File: config.mk
export PLATFORM = ihp-sg13g2
export DESIGN_NAME = ahb_interconnect_rr
export DESIGN_NICKNAME = d
export VERILOG_FILES = /design/src/rtl/ahb_interconnect_rr.sv
export SDC_FILE = /design/constraint.sdc
export NUM_CORES = 1
export LEC_CHECK = 0
export BUFFER_PORTS_ARGS = -buffer_cell sg13g2_buf_2
export CAP_MARGIN = 20
export CORE_MARGIN = 20
export CORE_UTILIZATION = 38
export CTS_BUF_LIST = sg13g2_buf_8
export DETAILED_ROUTE_END_ITERATION = 12
export PLACE_DENSITY = 0.95
export SYNTH_ARGS = -nofsm -noshare
export SYNTH_HDL_FRONTEND = slang
export SYNTH_SLANG_ARGS = --single-unit
File: constraint.sdc
create_clock -name clk -period 2.6 [get_ports clk]
set_clock_uncertainty 0.2 [all_clocks]
set_input_delay 0.52 -clock clk [delete_from_list [all_inputs] [get_ports clk]]
set_output_delay 0.52 -clock clk [all_outputs]
set_load 0.02 [all_outputs]
File: src/rtl/ahb_interconnect_rr.sv
// Multi-master bus interconnect with round-robin arbitration, pipelined address/data
// phases, slave decode with read-data/ready/response return mux and an error default slave.
module ahb_interconnect_rr #(
    parameter int NUM_MASTERS = 2,
    parameter int NUM_SLAVES  = 3,
    parameter int ADDR_W      = 16,
    parameter int DATA_W      = 32,
    parameter int SEL_W       = 2,
    parameter int BURST_MAX   = 4
) (
    input  logic                          clk,
    input  logic                          rst,
    input  logic [NUM_MASTERS-1:0]        m_req,
    input  logic [NUM_MASTERS*ADDR_W-1:0] m_addr,
    input  logic [NUM_MASTERS*2-1:0]      m_trans,
    input  logic [NUM_MASTERS-1:0]        m_write,
    input  logic [NUM_MASTERS*DATA_W-1:0] m_wdata,
    output logic [NUM_MASTERS-1:0]        m_grant,
    output logic [DATA_W-1:0]             m_rdata,
    output logic                          m_ready,
    output logic [1:0]                    m_resp,
    output logic [NUM_SLAVES-1:0]         s_sel,
    output logic [ADDR_W-1:0]             s_addr,
    output logic [1:0]                    s_trans,
    output logic                          s_write,
    output logic [DATA_W-1:0]             s_wdata,
    input  logic [NUM_SLAVES*DATA_W-1:0]  s_rdata,
    input  logic [NUM_SLAVES-1:0]         s_ready,
    input  logic [NUM_SLAVES*2-1:0]       s_resp
);

    localparam int OW = (NUM_MASTERS > 1) ? $clog2(NUM_MASTERS) : 1;
    localparam int BW = ($clog2(BURST_MAX) > 0) ? $clog2(BURST_MAX) : 1;
    localparam logic [BW-1:0]    BEAT_LAST = BW'(BURST_MAX - 1);
    localparam logic [SEL_W:0]   SLV_LIMIT = (SEL_W + 1)'(NUM_SLAVES);

    typedef enum logic [1:0] {
        D_IDLE,
        D_ERR1,
        D_ERR2
    } dflt_state_t;

    logic [NUM_MASTERS-1:0] grant_q;
    logic [NUM_MASTERS-1:0] next_grant;
    logic [OW-1:0]          owner;
    logic [BW-1:0]          beat_q;
    logic [OW-1:0]          d_owner;
    logic                   d_valid;
    logic [SEL_W-1:0]       d_slave;
    logic [SEL_W-1:0]       slv_idx;
    logic                   addr_active;
    logic                   mapped;
    logic                   unmapped_req;
    logic                   others_req;
    logic                   keep_owner;
    dflt_state_t            dflt_state;
    logic                   dflt_ready;
    logic                   dflt_err;

    assign m_grant = grant_q;

    always_comb begin
        owner = '0;
        for (int unsigned i = 0; i < NUM_MASTERS; i++) begin
            if (grant_q[i]) owner = OW'(i);
        end
    end

    // Address phase: one-hot AND-OR mux keyed by the grant
    always_comb begin
        s_addr  = '0;
        s_trans = '0;
        s_write = 1'b0;
        for (int unsigned i = 0; i < NUM_MASTERS; i++) begin
            if (grant_q[i]) begin
                s_addr  = m_addr[i*ADDR_W +: ADDR_W];
                s_trans = m_trans[i*2 +: 2];
                s_write = m_write[i];
            end
        end
    end

    assign slv_idx      = s_addr[ADDR_W-1 -: SEL_W];
    assign addr_active  = s_trans[1];
    assign mapped       = ({1'b0, slv_idx} < SLV_LIMIT);
    assign unmapped_req = addr_active && !mapped;

    always_comb begin
        s_sel = '0;
        for (int unsigned i = 0; i < NUM_SLAVES; i++) begin
            if (addr_active && slv_idx == SEL_W'(i)) s_sel[i] = 1'b1;
        end
    end

    always_comb begin
        s_wdata = '0;
        for (int unsigned i = 0; i < NUM_MASTERS; i++) begin
            if (d_owner == OW'(i)) s_wdata = m_wdata[i*DATA_W +: DATA_W];
        end
    end

    // Default slave takes precedence while its error sequence is running
    always_comb begin
        m_rdata = '0;
        m_ready = 1'b1;
        m_resp  = 2'b00;
        if (dflt_state != D_IDLE) begin
            m_ready = dflt_ready;
            m_resp  = {1'b0, dflt_err};
        end else if (d_valid) begin
            for (int unsigned i = 0; i < NUM_SLAVES; i++) begin
                if (d_slave == SEL_W'(i)) begin
                    m_rdata = s_rdata[i*DATA_W +: DATA_W];
                    m_ready = s_ready[i];
                    m_resp  = s_resp[i*2 +: 2];
                end
            end
        end
    end

    assign others_req = |(m_req & ~grant_q);
    assign keep_owner = m_req[owner] && (!others_req || beat_q < BEAT_LAST);

    always_comb begin
        int unsigned cand;
        logic        found;
        cand       = 0;
        found      = 1'b0;
        next_grant = grant_q;
        if (!keep_owner && |m_req) begin
            for (int unsigned k = 1; k <= NUM_MASTERS; k++) begin
                cand = 32'(owner) + k;
                if (cand >= NUM_MASTERS) cand = cand - NUM_MASTERS;
                if (!found && m_req[cand]) begin
                    next_grant       = '0;
                    next_grant[cand] = 1'b1;
                    found            = 1'b1;
                end
            end
        end
    end

    always_ff @(posedge clk or negedge rst) begin
        if (!rst) begin
            grant_q <= NUM_MASTERS'(1);
            beat_q  <= '0;
            d_owner <= '0;
            d_valid <= 1'b0;
            d_slave <= '0;
        end else if (m_ready) begin
            grant_q <= next_grant;
            if (next_grant != grant_q)
                beat_q <= '0;
            else if (addr_active && beat_q < BEAT_LAST)
                beat_q <= beat_q + 1'b1;
            d_owner <= owner;
            d_valid <= addr_active && mapped;
            d_slave <= slv_idx;
        end
    end

    // Two-cycle error response; keeps running while the bus is stalled in D_ERR1
    always_ff @(posedge clk or negedge rst) begin
        if (!rst) begin
            dflt_state <= D_IDLE;
            dflt_ready <= 1'b1;
            dflt_err   <= 1'b0;
        end else begin
            case (dflt_state)
                D_IDLE: begin
                    if (m_ready && unmapped_req) begin
                        dflt_state <= D_ERR1;
                        dflt_ready <= 1'b0;
                        dflt_err   <= 1'b1;
                    end
                end
                D_ERR1: begin
                    dflt_state <= D_ERR2;
                    dflt_ready <= 1'b1;
                    dflt_err   <= 1'b1;
                end
                D_ERR2: begin
                    if (unmapped_req) begin
                        dflt_state <= D_ERR1;
                        dflt_ready <= 1'b0;
                        dflt_err   <= 1'b1;
                    end else begin
                        dflt_state <= D_IDLE;
                        dflt_ready <= 1'b1;
                        dflt_err   <= 1'b0;
                    end
                end
                default: begin
                    dflt_state <= D_IDLE;
                    dflt_ready <= 1'b1;
                    dflt_err   <= 1'b0;
                end
            endcase
        end
    end

endmodule

; After elaboration in Yosys (flattened, before gate mapping)
; Cells that the tools add are included.
[op_classes]
n_addsub = 5
order_cmp = 9
eq_ne = 8
n_mux = 56
n_bitwise = 2
reduce_logical = 25
[op_table]
columns = cell, count
row1 = 2-to-1 mux 32 bit, 10
row2 = greater-or-equal comparator 32 x 1 -> 1 bit (second input constant), 2
row3 = less-than comparator 32 x 2 -> 1 bit (second input constant), 2
row4 = 2-to-1 mux 16 bit, 2
row5 = 2-to-1 mux 1 bit, 26
row6 = 2-to-1 mux 2 bit, 13
row7 = logical AND 1 bit, 12
row8 = equality test 2 x 1 -> 1 bit (second input constant), 3
row9 = equality test 2 bit (second input constant), 3
row10 = logical NOT 2 bit, 3
row11 = case mux 2 bit (3 select lines), 1
row12 = logical NOT 1 bit, 4
row13 = less-than comparator 2 bit (second input constant), 2
row14 = nonzero test 2 bit, 2
row15 = OR reduction 2 bit, 2
row16 = subtractor 3 x 2 -> 4 bit (second input constant), 1
row17 = adder 1 x 2 -> 3 bit (second input constant), 1
row18 = greater-or-equal comparator 3 x 2 -> 1 bit (second input constant), 1
row19 = case mux 1 bit (3 select lines), 1
row20 = subtractor 2 x 2 -> 3 bit (second input constant), 1
row21 = adder 1 x 1 -> 2 bit (second input constant), 1
row22 = adder 2 x 1 -> 2 bit (second input constant), 1
row23 = bitwise AND 2 bit, 1
row24 = demux 1 bit (select 1 bit), 2
row25 = other kinds (8), 8
[word_totals]
reg_bits = 12
in_bits = 211
wordCells = 113

; Longest topological paths before layout
; Gate-level depths: netlist of the first run.
[logic_depth]
word_depth = 20
mapped_depth = 8

; Least setup slack after synthesis of the first run
; Ideal clock, no wire load.
[synth_timing]
path_type = input-to-output
start = input m_addr[15]
end = output s_sel[0]
t_arrival_ns = 1.062
path_slack_ns = 0.818
path_stages = 4
cell_sequence = and2_1 > a21oi_2 > inv_1 > nor3_1
[synth_via]
elab_chain_len = 5
[synth_rtl]
columns = element, line_no
row1 = "start, declared", 14  ; input logic [NUM_MASTERS*ADDR_W-1:0] m_addr,
row2 = 2-to-1 mux 16 bit (2 in a row), 75  ; if (grant_q[i]) begin
row3 = named net s_addr[15], 23  ; output logic [ADDR_W-1:0] s_addr,
row4 = logical NOT 2 bit, 91  ; if (addr_active && slv_idx == SEL_W'(i)) s_sel[i] = 1'b1;
row5 = logical AND 1 bit, 91
row6 = 2-to-1 mux 1 bit, 91
row7 = "end, declared", 22  ; output logic [NUM_SLAVES-1:0] s_sel,
; The timed path passes the listed nets, and every way through them passes these cells.

; Worst setup path in the final report of the first run
[layout_timing]
start = register d_slave[0]
end = output m_rdata[10]
[layout_via]
elab_chain_len = 6
[layout_rtl]
columns = element, line_no
row1 = "start, declared", 49  ; logic [SEL_W-1:0] d_slave;
row2 = "start signal, assigned", 158  ; d_slave <= slv_idx;
row3 = logical NOT 2 bit, 112  ; if (d_slave == SEL_W'(i)) begin
row4 = 2-to-1 mux 32 bit (2 in a row), 112
row5 = 2-to-1 mux 32 bit (*), 112
row6 = 2-to-1 mux 32 bit (*), 110  ; end else if (d_valid) begin
row7 = 2-to-1 mux 32 bit (*), 107  ; if (dflt_state != D_IDLE) begin
row8 = "end, declared", 19  ; output logic [DATA_W-1:0] m_rdata,
; Every way passes the cells marked *; elsewhere a longest branch is shown, timed or not.

==> flow_summary_export.csv, run 1 <==
group,metric,value,unit
routing,finalWirelength,18600,µm
die,rows,24,
critical_path,timing.rr.start,"dflt_state[0]",
critical_path,end_kind,"output port",
clocking,h-tree-depth,1,
power_and_ir_drop,p_leak,200,nW
timing,final-setup-viol-count,0,
hold_path,hold_start,"dflt_state[1]",
critical_path,cp_slowest_cell,"buf_1",
die,fp.dieH,136,µm
critical_path,critPathLaunchType,"flop",
critical_path,path_buf_inv,4,
synthesis,synth.distinct_cells,27,
routing,drtIter0Drc,255,
routing,via_per_inst,5.56,
grt,grt_max_degree,9,
finish,drive_above_1_share,53.5,%
synthesis,synthMuxAreaShare,35.2,%
clocking,cts_resized,0,
power_and_ir_drop,p_per_area,407,nW/µm²
clocking,clock_path_buffers,2,
clocking,cts_setup_buffers,0,
synthesis,synth_seq_area_share,16.8,%
routing,ant_nets,0,
clocking,cts-hold-fix-buffers,0,
die,core,8670,µm²
place,gp_congestion,0.640,
finish,regArea,588,µm²
critical_path,worstPathCellList,"inv_1, nor2_1, buf_1, buf_1, a22oi_1, nor2_1, buf_2",
flow_run,drv_cap,0,
synthesis,synth_ff_type,"dfrbpq_1",
critical_path,rr_endpoint,"beat_q[1]",
synthesis,synth-simple-area-share,15.5,%
critical_path,cp.required,1880,ps
critical_path,critical_path_class,"flop to output port",
hold_path,hold_class,"flop to flop",
grt,grt.total_usage,12.5,%
clocking,clk_latency,120,ps
grt,antenna_found_initial,0,
finish,nNetsFinal,796,
timing,final_max_slew_viol_count,0,
hold_path,hold_path_end,"dflt_state[1]",
timing,holdWs,87.4,ps
place,post-dp-hpwl,16900,µm
synthesis,avgSynthCellArea,12.9,µm²
grt,grt_pass1_vias,2965,
timing,slew_headroom,90.3,%
timing,fin_crit,2060,ps
die,die_width,136,µm
finish,syn_to_final_growth,80.3,%
synthesis,netlist_instances,272,
die,die_area,18500,µm²
timing,final-hold-violation-count,0,
critical_path,slowest_delay,220,ps
timing,rsz0062_at_grt,"false",
clocking,numCtsBuffers,3,
clocking,cts_tree,"done",
place,port_buffers,301,
clocking,cts.sinks,12,
synthesis,synth_nets,483,
die,nWellTaps,0,
routing,vias,3239,
synthesis,synth-xor-area-share,0,%
synthesis,ys_ff_latch,12,
critical_path,crit_arrival,1340,ps
finish,num_antenna_cells,0,
grt,grt_overflow,0,
critical_path,crit_path_max_fanout,8,
routing,route.detailed.drc,0,
die,ios,302,
timing,setup_tns,0,ps
routing,drt_pass1_iterations,4,
critical_path,rr_worst_depth,7,
die,initial_utilization,40.5,%
grt,grt_pass1_wl,24600,µm
timing,worstMarginPinSlew,243,ps
finish,final_cells,583,
power_and_ir_drop,power.total,2.57,mW
critical_path,timing.reg2reg.setup_slack,1030,ps
clocking,clk_pin_slew,30,ps
timing,drv_fanout,0,
synthesis,synth_comb_area_leader,"multiplexers",
finish,layout_commonest_cell,"buf_2",
outcome,outcome,"completed",
place,dp.cells,580,
finish,multi_input_area,2550,µm²
synthesis,synth-compound-area-share,21.8,%
critical_path,crit_family,"buffers and inverters",
power_and_ir_drop,ir_worst_vdd,5190,µV
finish,nFillCells,431,
timing,max_freq,485,MHz
routing,wl_per_cell,31.8,µm
clocking,cts_root_buf,"buf_8",
hold_path,hold_depth,1,
synthesis,syn-cell-area,3510,µm²
synthesis,ys.warnings.count,1,
finish,final_cell_mix,"buf_2 (301), mux2_1 (68), a22oi_1 (52), nor2_1 (38), buf_1 (32)",
timing,fin_crit_sh,79.3,%
-- area by class of cell --
class                      count  area share [%]
sequential                    12            9.29
clock buffer                   3            1.12
timing repair buffer         333            46.8
inverter                      28            2.52
multi-input combinational    207            40.2
-- cell usage after synthesis (2+ instances only) --
cell / count / area, µm²
nand2_1: 8 / 58.1
o21ai_1: 10 / 90.7
nor3_1: 2 / 18.1
dfrbpq_1: 12 / 588
nand3_1: 6 / 54.4
a21oi_1: 6 / 54.4
nor2_1: 38 / 276
mux2_1: 68 / 1230
inv_1: 26 / 142
a22oi_1: 52 / 564
buf_1: 20 / 145
buf_2: 2 / 18.1
a21oi_2: 2 / 29.0
and2_1: 3 / 27.2
or2_1: 3 / 27.2
buf_4: 2 / 29.0
nand2b_1: 2 / 18.1
-- where the power goes --
part | internal, mW | switching [mW] | total (mW)
sequential | 0.361 | 0.0495 | 0.411
combinational | 0.882 | 1.15 | 2.03
clock | 0.0849 | 0.0413 | 0.126
total | 1.33 | 1.24 | 2.57
-- routing by layer --
metal | global-route usage (%) | vias to the layer above | wire, µm
Metal1 | - | 1609 | -
Metal2 | 34.0 | 1483 | 9790
Metal3 | 17.8 | 147 | 7930
Metal4 | 0.413 | 0 | 847
Metal5 | 0 | - | 0
-- registers in the layout, summed over array words and instances (netlist names) --
| signal | count |
|---|---|
| d_slave | 2 |
| d_owner | 1 |
| dflt_ready | 1 |
| d_valid | 1 |
| m_grant | 2 |
| beat_q | 2 |
| dflt_state | 2 |
| dflt_err | 1 |
-- cell families after synthesis --
family / Yosys count
flops: 12
simple gates: 67
compound gates: 72
mux: 68
buf+inv: 53
-- how the worst max path moves through the flow --
| stage | slack, ps | depth (start not counted) | end | startpoint |
|---|---|---|---|---|
| 2_1_floorplan | 820 | 4 | s_sel[0] | m_addr[15] |
| 3_3_place_gp | 710 | 6 | m_ready | s_ready[0] |
| 3_5_place_dp | 690 | 6 | m_ready | s_ready[0] |
| 4_1_cts | 560 | 6 | m_rdata[30] | d_slave[1] |
| 5_1_grt | 460 | 6 | m_rdata[30] | d_slave[1] |
| 6_report | 540 | 7 | m_rdata[10] | d_slave[0] |
-- worst reg2reg max path, delay by kind of cell (launching register included) --
family	cells	stage delay (ps)
buf+inv	2	370
simple gates	3	360
compound gates	2	300
flops	1	220
-- per-stage QoR --
step | worst slack (ps) | cell area [µm²] | utilization [%]
after global placement | 708 | 6260 | 72.2
after detailed placement | 686 | 6260 | 72.2
after global routing | 463 | 6330 | 73.0
final | 539 | 6330 | 73.0
after floorplan | 818 | 3510 | -
after CTS | 563 | 6330 | 73.0
No activity file was read; power rests on OpenSTA's default activity.
==> run 2, diff against run 1 <==
--- a/config.mk
+++ b/config.mk
@@ -8,10 +8,10 @@
 export BUFFER_PORTS_ARGS = -buffer_cell sg13g2_buf_2
 export CAP_MARGIN = 20
 export CORE_MARGIN = 20
-export CORE_UTILIZATION = 38
+export CORE_UTILIZATION = 35
 export CTS_BUF_LIST = sg13g2_buf_8
 export DETAILED_ROUTE_END_ITERATION = 12
-export PLACE_DENSITY = 0.95
+export PLACE_DENSITY = 0.93
 export SYNTH_ARGS = -nofsm -noshare
 export SYNTH_HDL_FRONTEND = slang
 export SYNTH_SLANG_ARGS = --single-unit
==> constraint.sdc (replaced) <==
create_clock -name clk -period 2.13 [get_ports clk]
set_clock_uncertainty 0.2 [all_clocks]
set_input_delay 0.426 -clock clk [delete_from_list [all_inputs] [get_ports clk]]
set_output_delay 0.426 -clock clk [all_outputs]
set_load 0.02 [all_outputs]
==> run 2 against run 1 <==
  * Global-route usage shrank 0.91 points
  * Via count barely moved
  * Flip-flop and latch count did not move
  * Design area is 0.57% higher
  * Setup slack lost 360 ps
  * Clock power grew 21%
  * Die area is 6.0% higher
  * Core utilization decreased by 5.6 points
  * Non-clock buffer count increased by 2
  * Sequential power increased by 22%
  * Critical path type unchanged
==> flow_summary_export.csv, run 2 (synthesis gave the netlist of run 1 again) <==
group,metric,value,unit
outcome,outcome,"completed",
finish,final_cell_mix,"buf_2 (304), mux2_1 (68), a22oi_1 (52), nor2_1 (38), buf_1 (30)",
clocking,cts_resized,0,
critical_path,worstPathCellList,"inv_1, buf_1, buf_1, buf_1, a22oi_1, nor2_1, buf_2",
critical_path,cp-startpoint,"d_slave[0]",
grt,grt.total_usage,11.6,%
critical_path,critical_path_class,"flop to output port",
critical_path,path_buf_inv,5,
timing,final-hold-violation-count,0,
critical_path,cp.required,1500,ps
finish,fin_util,67.4,%
critical_path,crit_path_max_fanout,8,
grt,grt_max_degree,9,
place,post-place-ws,338,ps
finish,drive_above_1_share,54.0,%
flow_run,drv_cap,0,
grt,grt_overflow,0,
place,gp_congestion,0.670,
timing,final-setup-viol-count,0,
clocking,cts.sinks,12,
hold_path,hold_class,"flop to flop",
timing,max_freq,512,MHz
critical_path,timing.rr.start,"dflt_state[0]",
clocking,cts_tree,"done",
grt,antenna_found_initial,0,
die,nWellTaps,0,
timing,drv_fanout,0,
die,initial_utilization,37.2,%
routing,wl_metal3,7010,µm
critical_path,slowest_delay,210,ps
clocking,cts_setup_buffers,0,
critical_path,rr_worst_depth,6,
clocking,cts_root_buf,"buf_8",
clocking,cts-hold-fix-buffers,0,
timing,slew_headroom,89.5,%
routing,route.detailed.drc,0,
timing,fin_crit,1950,ps
place,post-dp-hpwl,16500,µm
routing,via_per_inst,5.53,
die,core,9430,µm²
finish,final_area,6360,µm²
timing,fin_crit_sh,91.7,%
clocking,h-tree-depth,1,
power_and_ir_drop,p_per_area,491,nW/µm²
place,postPlaceCellArea,6290,µm²
clocking,clk_latency,120,ps
finish,layout_commonest_cell,"buf_2",
place,port_buffers,301,
critical_path,timing.reg2reg.setup_slack,690,ps
routing,ant_nets,0,
critical_path,critPathLaunchType,"flop",
die,fp.dieH,140,µm
critical_path,rr_endpoint,"m_grant[1]",
die,die_area,19600,µm²
routing,drtIter0Drc,220,
critical_path,cp_slowest_cell,"buf_1",
routing,finalWirelength,17900,µm
clocking,numCtsBuffers,3,
clocking,clock_path_buffers,2,
timing,rsz0062_at_grt,"false",
routing,vias,3236,
timing,worstMarginPinSlew,264,ps
die,die_width,140,µm
grt,grt_pass1_wl,24800,µm
critical_path,crit_top_cell,"buf_1",
clocking,clk_pin_slew,30,ps
timing,setup_tns,0,ps
die,rows,25,
routing,metal4RoutedLength,821,µm
finish,syn_to_final_growth,81.3,%
timing,worst_slack,177,ps
routing,drt_pass1_iterations,4,
die,ios,302,
grt,grt_pass1_vias,2957,
timing,final_max_slew_viol_count,0,
critical_path,crit_arrival,1330,ps
finish,num_antenna_cells,0,
power_and_ir_drop,p_leak,245,nW
critical_path,end_kind,"output port",
finish,nNetsFinal,798,
critical_path,crit_family,"buffers and inverters",
routing,wirelength_metal2,10000,µm
power_and_ir_drop,ir_worst_vdd,3970,µV
critical_path,endpoint,"m_rdata[9]",
routing,wl_per_cell,30.6,µm
critical_path,cp_num_cells,7,
==> run 2: changes by cell type in the layout (fill, tap and decap cells not counted), sizes merged <==
cell  change
buf       +2
==> run 2: report_power, final <==
part | switching [mW] | total, mW | internal, mW
Combinational | 1.37 | 2.47 | 1.10
Clock | 0.0478 | 0.152 | 0.104
Sequential | 0.0602 | 0.501 | 0.441
==> run 2: worst min-delay path, stage by stage, from the launching register on <==
cell and delay (ps):
dfrbpq_1 170, nand2_1 30, o21ai_1 40
==> run 2: area by class of cell <==
class / instances / area, µm²
timing repair buffer: 335 / 3000
sequential: 12 / 588
multi-input combinational: 207 / 2550
fill: 495 / 3070
clock buffer: 3 / 70.8
inverter: 28 / 160
==> run 2: worst min path at each step <==
stage	cells past startpoint	startpoint	slack, ps	endpoint
floorplan	1	dflt_state[1]	50	dflt_state[1]
global placement	1	dflt_state[1]	70	dflt_state[1]
detailed placement	1	dflt_state[1]	90	dflt_state[1]
CTS	1	dflt_state[1]	90	dflt_state[1]
global route	1	dflt_state[1]	110	dflt_state[1]
finish	2	d_owner	90	d_owner
==> run 2: through the flow <==
stage               hold slack [ps]  instances  power, mW
floorplan                      51.6        272       2.06
global placement               65.8        582       2.89
detailed placement             86.2        582       2.96
CTS                            94.1        585       3.12
global route                    107        585       3.32
finish                         86.4        585       3.12
==> run 2: metal layers <==
metal	global-route usage, %	vias up	share of wire [%]
Metal4	0.143	4	4.6
Metal2	33.4	1453	56
Metal1	-	1610	-
Metal3	15.4	169	39
Metal5	0	-	0.26
